<file path="src/rtl/fetcher_pkg.sv">
// Shared types and sizing helpers for the instruction fetcher and its cache.
package fetcher_pkg;

    typedef enum logic [1:0] {
        IDLE      = 2'd0,
        LOOKUP    = 2'd1,
        MISS_WAIT = 2'd2,
        RESPOND   = 2'd3
    } fetcher_state_t;

    function automatic int index_bits(input int lines);
        return $clog2(lines);
    endfunction

    function automatic int tag_bits(input int addr_bits, input int lines);
        return addr_bits - $clog2(lines);
    endfunction

endpackage

</file>
<file path="src/rtl/icache_array.sv">
// Direct-mapped, one-instruction-per-line storage: combinational lookup,
// single fill port, and a flush that overrides a same-cycle fill.
module icache_array
    import fetcher_pkg::*;
#(
    parameter int ADDR_BITS = 8,
    parameter int DATA_BITS = 16,
    parameter int LINES     = 8
) (
    input  logic                 clk,
    input  logic                 reset,
    input  logic                 flush,
    input  logic [ADDR_BITS-1:0] rd_addr,
    output logic                 rd_hit,
    output logic [DATA_BITS-1:0] rd_data,
    input  logic                 wr_en,
    input  logic [ADDR_BITS-1:0] wr_addr,
    input  logic [DATA_BITS-1:0] wr_data
);

    localparam int IDX_W = index_bits(LINES);
    localparam int TAG_W = tag_bits(ADDR_BITS, LINES);

    logic [LINES-1:0]     valid_q;
    logic [LINES-1:0]     valid_d;
    logic [TAG_W-1:0]     tag_mem  [LINES];
    logic [DATA_BITS-1:0] data_mem [LINES];

    logic [IDX_W-1:0] rd_idx;
    logic [IDX_W-1:0] wr_idx;
    logic [TAG_W-1:0] rd_tag;
    logic [TAG_W-1:0] wr_tag;

    assign rd_idx = rd_addr[IDX_W-1:0];
    assign rd_tag = rd_addr[ADDR_BITS-1:IDX_W];
    assign wr_idx = wr_addr[IDX_W-1:0];
    assign wr_tag = wr_addr[ADDR_BITS-1:IDX_W];

    always_comb begin
        rd_hit  = valid_q[rd_idx] && (tag_mem[rd_idx] == rd_tag);
        rd_data = data_mem[rd_idx];
    end

    // A fill racing a flush still writes tag/data, but the line stays invalid.
    always_comb begin
        valid_d = valid_q;
        if (flush) begin
            valid_d = '0;
        end else if (wr_en) begin
            valid_d[wr_idx] = 1'b1;
        end
    end

    always_ff @(posedge clk) begin
        if (reset) begin
            valid_q <= '0;
        end else begin
            valid_q <= valid_d;
        end
    end

    always_ff @(posedge clk) begin
        if (wr_en) begin
            tag_mem[wr_idx]  <= wr_tag;
            data_mem[wr_idx] <= wr_data;
        end
    end

endmodule

</file>
<file path="src/rtl/fetcher_icache.sv">
// Instruction fetch stage with a direct-mapped icache in front of one program-memory
// controller port. Define FETCHER_STATS_EN to add saturating hit/miss counters.
module fetcher_icache
    import fetcher_pkg::*;
#(
    parameter int PROGRAM_MEM_ADDR_BITS = 8,
    parameter int PROGRAM_MEM_DATA_BITS = 16,
    parameter int CACHE_LINES           = 8
) (
    input  logic                             clk,
    input  logic                             reset,
    input  logic                             req_valid,
    input  logic [PROGRAM_MEM_ADDR_BITS-1:0] req_pc,
    output logic                             req_ready,
    output logic                             resp_valid,
    output logic [PROGRAM_MEM_DATA_BITS-1:0] resp_instruction,
    input  logic                             resp_ready,
    input  logic                             flush,
    output logic                             mem_read_valid,
    output logic [PROGRAM_MEM_ADDR_BITS-1:0] mem_read_address,
    input  logic                             mem_read_ready,
    input  logic [PROGRAM_MEM_DATA_BITS-1:0] mem_read_data
`ifdef FETCHER_STATS_EN
    ,
    output logic [15:0]                      hit_count,
    output logic [15:0]                      miss_count
`endif
);

    fetcher_state_t                   state_q, state_d;
    logic [PROGRAM_MEM_ADDR_BITS-1:0] pc_q, pc_d;
    logic                             resp_valid_q, resp_valid_d;
    logic [PROGRAM_MEM_DATA_BITS-1:0] resp_instr_q, resp_instr_d;
    logic                             mem_valid_q, mem_valid_d;
    logic [PROGRAM_MEM_ADDR_BITS-1:0] mem_addr_q, mem_addr_d;

    logic                             lk_hit;
    logic [PROGRAM_MEM_DATA_BITS-1:0] lk_data;
    logic                             fill_en;

    icache_array #(
        .ADDR_BITS (PROGRAM_MEM_ADDR_BITS),
        .DATA_BITS (PROGRAM_MEM_DATA_BITS),
        .LINES     (CACHE_LINES)
    ) u_array (
        .clk     (clk),
        .reset   (reset),
        .flush   (flush),
        .rd_addr (pc_q),
        .rd_hit  (lk_hit),
        .rd_data (lk_data),
        .wr_en   (fill_en),
        .wr_addr (pc_q),
        .wr_data (mem_read_data)
    );

    always_comb begin
        state_d      = state_q;
        pc_d         = pc_q;
        resp_valid_d = resp_valid_q;
        resp_instr_d = resp_instr_q;
        mem_valid_d  = mem_valid_q;
        mem_addr_d   = mem_addr_q;
        fill_en      = 1'b0;
        case (state_q)
            IDLE: begin
                if (req_valid) begin
                    pc_d    = req_pc;
                    state_d = LOOKUP;
                end
            end
            LOOKUP: begin
                if (lk_hit) begin
                    resp_instr_d = lk_data;
                    resp_valid_d = 1'b1;
                    state_d      = RESPOND;
                end else begin
                    mem_valid_d = 1'b1;
                    mem_addr_d  = pc_q;
                    state_d     = MISS_WAIT;
                end
            end
            // Valid stays up through the ready cycle so the controller sees valid && ready.
            MISS_WAIT: begin
                if (mem_read_ready) begin
                    mem_valid_d  = 1'b0;
                    fill_en      = 1'b1;
                    resp_instr_d = mem_read_data;
                    resp_valid_d = 1'b1;
                    state_d      = RESPOND;
                end
            end
            RESPOND: begin
                if (resp_ready) begin
                    resp_valid_d = 1'b0;
                    state_d      = IDLE;
                end
            end
            default: state_d = IDLE;
        endcase
    end

    always_ff @(posedge clk) begin
        if (reset) begin
            state_q      <= IDLE;
            resp_valid_q <= 1'b0;
            resp_instr_q <= '0;
            mem_valid_q  <= 1'b0;
            mem_addr_q   <= '0;
        end else begin
            state_q      <= state_d;
            resp_valid_q <= resp_valid_d;
            resp_instr_q <= resp_instr_d;
            mem_valid_q  <= mem_valid_d;
            mem_addr_q   <= mem_addr_d;
        end
    end

    always_ff @(posedge clk) begin
        pc_q <= pc_d;
    end

    assign req_ready        = (state_q == IDLE);
    assign resp_valid       = resp_valid_q;
    assign resp_instruction = resp_instr_q;
    assign mem_read_valid   = mem_valid_q;
    assign mem_read_address = mem_addr_q;

`ifdef FETCHER_STATS_EN
    function automatic logic [15:0] sat_inc(input logic [15:0] v);
        return (v == 16'hFFFF) ? v : v + 16'd1;
    endfunction

    logic [15:0] hit_q, hit_d;
    logic [15:0] miss_q, miss_d;

    always_comb begin
        hit_d  = hit_q;
        miss_d = miss_q;
        if (state_q == LOOKUP) begin
            if (lk_hit) begin
                hit_d = sat_inc(hit_q);
            end else begin
                miss_d = sat_inc(miss_q);
            end
        end
    end

    always_ff @(posedge clk) begin
        if (reset) begin
            hit_q  <= '0;
            miss_q <= '0;
        end else begin
            hit_q  <= hit_d;
            miss_q <= miss_d;
        end
    end

    assign hit_count  = hit_q;
    assign miss_count = miss_q;
`endif

endmodule

</file>
<file path="config.mk">
export PLATFORM = asap7
export DESIGN_NAME = fetcher_icache
export DESIGN_NICKNAME = d
export VERILOG_FILES = /design/src/rtl/fetcher_pkg.sv /design/src/rtl/icache_array.sv /design/src/rtl/fetcher_icache.sv
export SDC_FILE = /design/constraint.sdc
export NUM_CORES = 1
export LEC_CHECK = 0
export BUFFER_PORTS_ARGS = -buffer_cell BUFx2_ASAP7_75t_R
export CORE_ASPECT_RATIO = 1.75
export CORE_MARGIN = 1.5
export CORE_UTILIZATION = 45
export CORNER = TC
export CTS_BUF_LIST = BUFx8_ASAP7_75t_R
export DETAILED_ROUTE_END_ITERATION = 6
export SKIP_LAST_GASP = 1
export SLEW_MARGIN = 15
export SYNTH_ARGS = -nofsm -noshare
export SYNTH_HDL_FRONTEND = slang
export SYNTH_SLANG_ARGS = --single-unit
export TNS_END_PERCENT = 30
</file>
<file path="constraint.sdc">
# times in ps, capacitances in fF
create_clock -name clk -period 420 [get_ports clk]
set_clock_uncertainty 20 [all_clocks]
set_input_delay 126 -clock clk [delete_from_list [all_inputs] [get_ports clk]]
set_output_delay 126 -clock clk [all_outputs]
set_load 2 [all_outputs]
</file>
==> results.md, run 1 <==
* FMAX at approximately 2.5 GHz
* Placer Congestion at 0.545
* Final setup violating endpoints at 0
* Clock buffer depth at 3
* Num rows at 87
* Worst skew pair latency at roughly 82 ps
* Power density over the cells at 15,200 mW/mm^2
* Actual slew at the worst max-slew pin at approximately 120 ps
* Register bit total from synthesis at around 220
* Post-synth top area share at a little over two fifths
* CP Cell Sequence: BUFx3 -> NOR2x1 -> AO21x1 -> AO32x1 -> OAI21x1 -> AND4x1 -> AO31x2 -> NAND2x1 -> OA211x2
* Mapped cell area at around 150 sq um
* RSZ-0062 raised after global routing: no
* Commonest non-fill, non-tap cell in the layout: DFFHQNx1
* Synth top area cells: DFFHQNx1, AO21x1, NAND2x1
* Setup CP Type: reg -> reg
* Worst Setup Start Kind: flop
* H-tree depth at 1
* Final hold vios at 0
* Max Slew Vio Count at 0
* Tot Pwr at 2.39 mW
* Dpl hpwl at 2.17 mm
* Final min period at 400 ps
* Max stage delay on crit path at 67 ps
* Largest net degree at the start of global routing at 65
* Non-Filler Instances at about 1.4k
* Synth-to-layout area growth at 8.61%
* Number of global-route vias before repair at 8,916
* Core area at 318 sq um
* Leakage at 140 nW
* Number of DRC markers in iteration 0 at 209
* PortBufs at 56
* Sequential-to-total area share from yosys stat at a little over two fifths
* Post-CTS setup buffers at 0
* Vias post-DR at 9,736
* Final nets at 1,214
* Layout cell share with drive strength beyond 1 at between 30% and 40%
* Drt via density at 7.08
* Worst-path fanout max at 20
* Worst EP required at 476 ps
* Drc violations at 0
* Crit path arrival time at between 400 and 500 ps
* Mapped Avg Cell Area at 0.125 sq um
* Global route total overflow at 0
* Peak VDD IR at 2920 uV
* Die width at ~17 microns
* CTS Root Cell: BUFx8
* Clock sink count at 215
* Resize count post-CTS at 0
* Inserted Clock Buffers at 25
* CTS tree: built
* Outcome: finished, final reports clean
* Crit-path slowest cell: DFFHQNx3
* Commonest non-fill, non-tap cells in the layout: DFFHQNx1, AO21x1, NAND2x1
* Count of different cell masters after synthesis at 28
* WP buf/inv at 1
* Antenna-violating nets left at 0
* Worst setup EP type: flop
* Setup TNS at 0 ps
* First-pass GRT wire length at 4.93 mm
* Tot GR Track Use at 8.77%
* Worst Hold Class: reg -> reg
* Io pins at 57
* Routed len/inst at 2.38 microns
* CTS clk-pin slew, worst paths at 16 ps
* DRT Pass-1 Iters at 4
* Die Area at 444 sq um
* Initial core utilization at 45.6%
* Hold Buf Count CTS at 0
* ANT cells at 0
* Final period utilization at ~95%
* Die height at 26.8 microns
* Min-delay src: u_array.valid_q[6]$_SDFFE_PP0P_
* Routed WL at between 3 and 4 mm
* Leading area contributor after synthesis: DFFHQNx1
* Inst Count DP at 1,331
* Post-synthesis net count at roughly 1.2k
* Ys Warns at 1
* Worst-case headroom to the max-slew limit at between 60 and 70%
* Maxcap violations at 0
* Post-synthesis instance total at 1,159
* Delay-heaviest family, CP: compound AO/OA/AOI/OAI gates
## cells by family (layout without fill, tap and decap cells)
| group | Yosys count | after routing | share of synthesized area, % |
|---|---|---|---|
| and+or+nand+nor | 378 | 378 | 23.1 |
| AOI/OAI and AO/OA | 342 | 342 | 24.8 |
| buffers and inverters | 224 | 267 | 8.93 |
| DFF | 215 | 215 | 43.2 |
## worst paths after layout
kind	to	slack (ps)	cells after the start
hold / removal	u_array.valid_q[6]$_SDFFE_PP0P_	34	1
hold reg to reg	u_array.valid_q[6]$_SDFFE_PP0P_	34	1
setup / recovery	mem_read_address[2]$_SDFFE_PP0P_	20	9
setup reg to reg	mem_read_address[2]$_SDFFE_PP0P_	20	9
## cells in the mapped netlist (all sizes together)
cell type    n
OR4          4
OR3         41
NOR2        76
AND3         8
AOI221      16
NAND3        1
OA211       80
AND5         1
OAI22        1
INV        127
OAI21       21
OA21        46
AOI21        5
BUF         97
AO21       163
AND4         6
OR2          3
DFFHQN     215
NAND2      141
AND2        97
AO31         1
AO32         9
## power breakdown
part	internal [mW]	switching [mW]
Sequential	0.987	0.141
Clock	0.280	0.220
Combinational	0.423	0.339
Total	1.69	0.700
## metal layers
metal / global-route usage (%) / routed length (microns) / up-vias
M1: - / - / 3865
M2: 17.5 / 1170 / 5387
M3: 20.7 / 1790 / 406
M4: 1.67 / 213 / 78
M5: 2.11 / 98 / 0
M6: 0 / 0 / 0
M7: 0 / 0 / -
## layout make-up
class                      instances  area, sq um
timing repair buffer              95         8.14
inverter                         127         5.60
clock inverter                    11        0.671
tap                              174         5.07
sequential                       215         62.7
multi-input combinational        720         69.5
fill                            1702          161
clock buffer                      34         5.95
## flip-flops by register name (all words and copies together) (netlist names), named ones only
name / flops
u_array.valid_q: 8
u_array.data_mem: 128
resp_instruction: 16
pc_q: 8
state_q: 2
u_array.tag_mem: 40
mem_read_address: 8
mem_read_valid: 1
resp_valid: 1
## stage by stage
stage                     hold WS, ps  util, %  setup slack, ps  instance area (sq um)
final                            33.8     49.5             19.7                    158
after global routing             35.5     49.5             10.4                    158
after CTS                        34.1     49.5             23.9                    158
after detailed placement         33.9     47.4             25.5                    151
after global placement           33.2     47.4             28.5                    151
after floorplan                  31.7        -             55.3                    145
Note: power is estimated with default switching activity, not from simulation.
==> inputs of run 2 (changes only) <==
Settings changed: CORE_ASPECT_RATIO 1.75 to unset, PLACE_DENSITY set to 0.66, SLEW_MARGIN 15 to unset.
Clock period 420 ps to 330 ps, I/O delays scaled along.
==> run 2 against run 1 <==
Net effect: the flow now finishes with violations (setup timing); non-clock buffer count increased by 27; first-iteration DRC count increased by 9.1%; clock power increased by 15%; die area decreased by 0.96%; critical endpoint unchanged.
==> results.md, run 2 (synthesis gave the netlist of run 1 again) <==
* Die Area at 439 sq um
* Routed WL at between 2 and 3 mm
* Max reg flops at 128
* Number of DRC markers in iteration 0 at 228
* Placer Congestion at 0.565
* First-pass GRT wire length at 4.52 mm
* Worst EP required at 386 ps
* Clock buffer depth at 3
* Commonest non-fill, non-tap cell in the layout: DFFHQNx1
* Worst-case headroom to the max-slew limit at 73.9%
* Worst Setup Start Kind: flop
* Drt via density at between 7 and 8
* CTS tree: built
* Crit path arrival time at roughly 420 ps
* Max Slew Vio Count at 0
* CTS Root Cell: BUFx8
* Num rows at between 60 and 70
* Initial core utilization at between 40% and 50%
* Failing checks: setup timing
* Final worst-path setup slack at -32.8 ps
* Actual slew at the worst max-slew pin at 83.4 ps
* PortBufs at 56
* Routed len/inst at about 2.2 microns
* RSZ-0062 raised after global routing: yes
* Tot GR Track Use at 7.89%
* Worst setup EP type: flop
* Commonest non-fill, non-tap cells in the layout: DFFHQNx1, AO21x1, NAND2x1
* Clock sink count at 215
* Final period utilization at 110%
* Final min period at 363 ps
* Vias post-DR at 9,760
* Drc violations at 0
* Peak VDD IR at roughly 4300 uV
* Layout cell share with drive strength beyond 1 at 32.0%
* Core area at around 320 sq um
* Outcome: complete, but fails checks
* Finished Core Util at 50.0%
* Top reg by flops: u_array.data_mem
* Final hold vios at 0
* FMAX at 2.76 GHz
* Worst skew pair latency at roughly 82 ps
* Die width at 21.0 microns
* Maxcap violations at 0
* DRT Pass-1 Iters at 4
* Antenna-violating nets left at 0
* CTS clk-pin slew, worst paths at 15 ps
* Power density over the cells at between 15,000 and 20,000 mW/mm^2
* Dpl hpwl at 1.95 mm
* Io pins at 57
* Die height at ~21 microns
* Hold Buf Count CTS at 0
* Number of global-route vias before repair at 8,578
* Global route total overflow at 0
* Leakage at about 150 nW
* H-tree depth at 1
* Largest net degree at the start of global routing at 33
* Setup TNS at -720 ps
* Setup CP Type: reg -> reg
* ANT cells at 0
* Synth-to-layout area growth at 10.0%
* Final nets at 1,244
* Worst Hold Class: in -> reg
* Final setup violating endpoints at 28
* Inserted Clock Buffers at 26
* Worst-path fanout max at 16
## run 2: path summary, 6_finish.rpt
kind	end	slack, ps	startpoint	cells past startpoint
hold / removal	u_array.data_mem[1][6]$_DFFE_PP_	32	mem_read_data[6]	2
hold reg to reg	u_array.valid_q[6]$_SDFFE_PP0P_	34	u_array.valid_q[6]$_SDFFE_PP0P_	1
setup reg to reg	mem_read_address[2]$_SDFFE_PP0P_	-33	flop	10
setup / recovery	mem_read_address[2]$_SDFFE_PP0P_	-33	flop	10
## run 2: critical path: stages, from the launching register on
cell and delay, ps:
DFFHQNx3 80, BUFx12f 30, NOR2x1 12, AO21x1 16
AO32x1 31, OR3x1 19, AND4x2 48, BUFx6f 23
AO31x2 28, NAND2x1 10, OA211x2 35
## run 2: where the power goes
group	total, mW	leakage, nW	internal [mW]	switching (mW)
Sequential	1.43	48.3	1.26	0.176
Clock	0.576	7.44	0.305	0.271
Combinational	1.02	90.3	0.572	0.448
## run 2: layout make-up
class	instances	area, sq um
Tap cell	132	3.85
Inverter	127	5.60
Clock inverter	14	0.700
Multi-Input combinational cell	722	70.2
Clock buffer	29	5.07
Timing Repair Buffer	122	11.6
Sequential cell	215	62.7
Fill cell	1666	160
## run 2: per-stage QoR
stage	std cells	setup slack, ps	hold WS [ps]	area (sq um)	total power, mW
CTS	1358	-30.7	27.9	159	3.02
global route	1361	-39.9	28.0	160	3.13
detailed placement	1313	-39.4	33.6	153	2.45
global placement	1313	-34.9	33.7	153	2.45
finish	1361	-32.8	32.2	160	3.03
floorplan	1159	-31.6	31.7	145	2.33
## run 2: layer usage
metal / vias up / wire length, microns / GRT usage [%]
M1: 3928 / - / -
M2: 5342 / 1330 / 20.4
M3: 421 / 1300 / 14.8
M4: 69 / 219 / 1.62
M5: 0 / 91 / 1.85
M6: 0 / 0 / 0
M7: - / 0 / 0
## run 2: repair_timing
| item | CTS | global route |
|---|---|---|
| endpoints found under the setup margin | 28 | 44 |
| gates cloned | 2 | 1 |
| setup buffers | 0 | 2 |
| gates resized for setup | 3 | 4 |
| pin swaps | 3 | 1 |
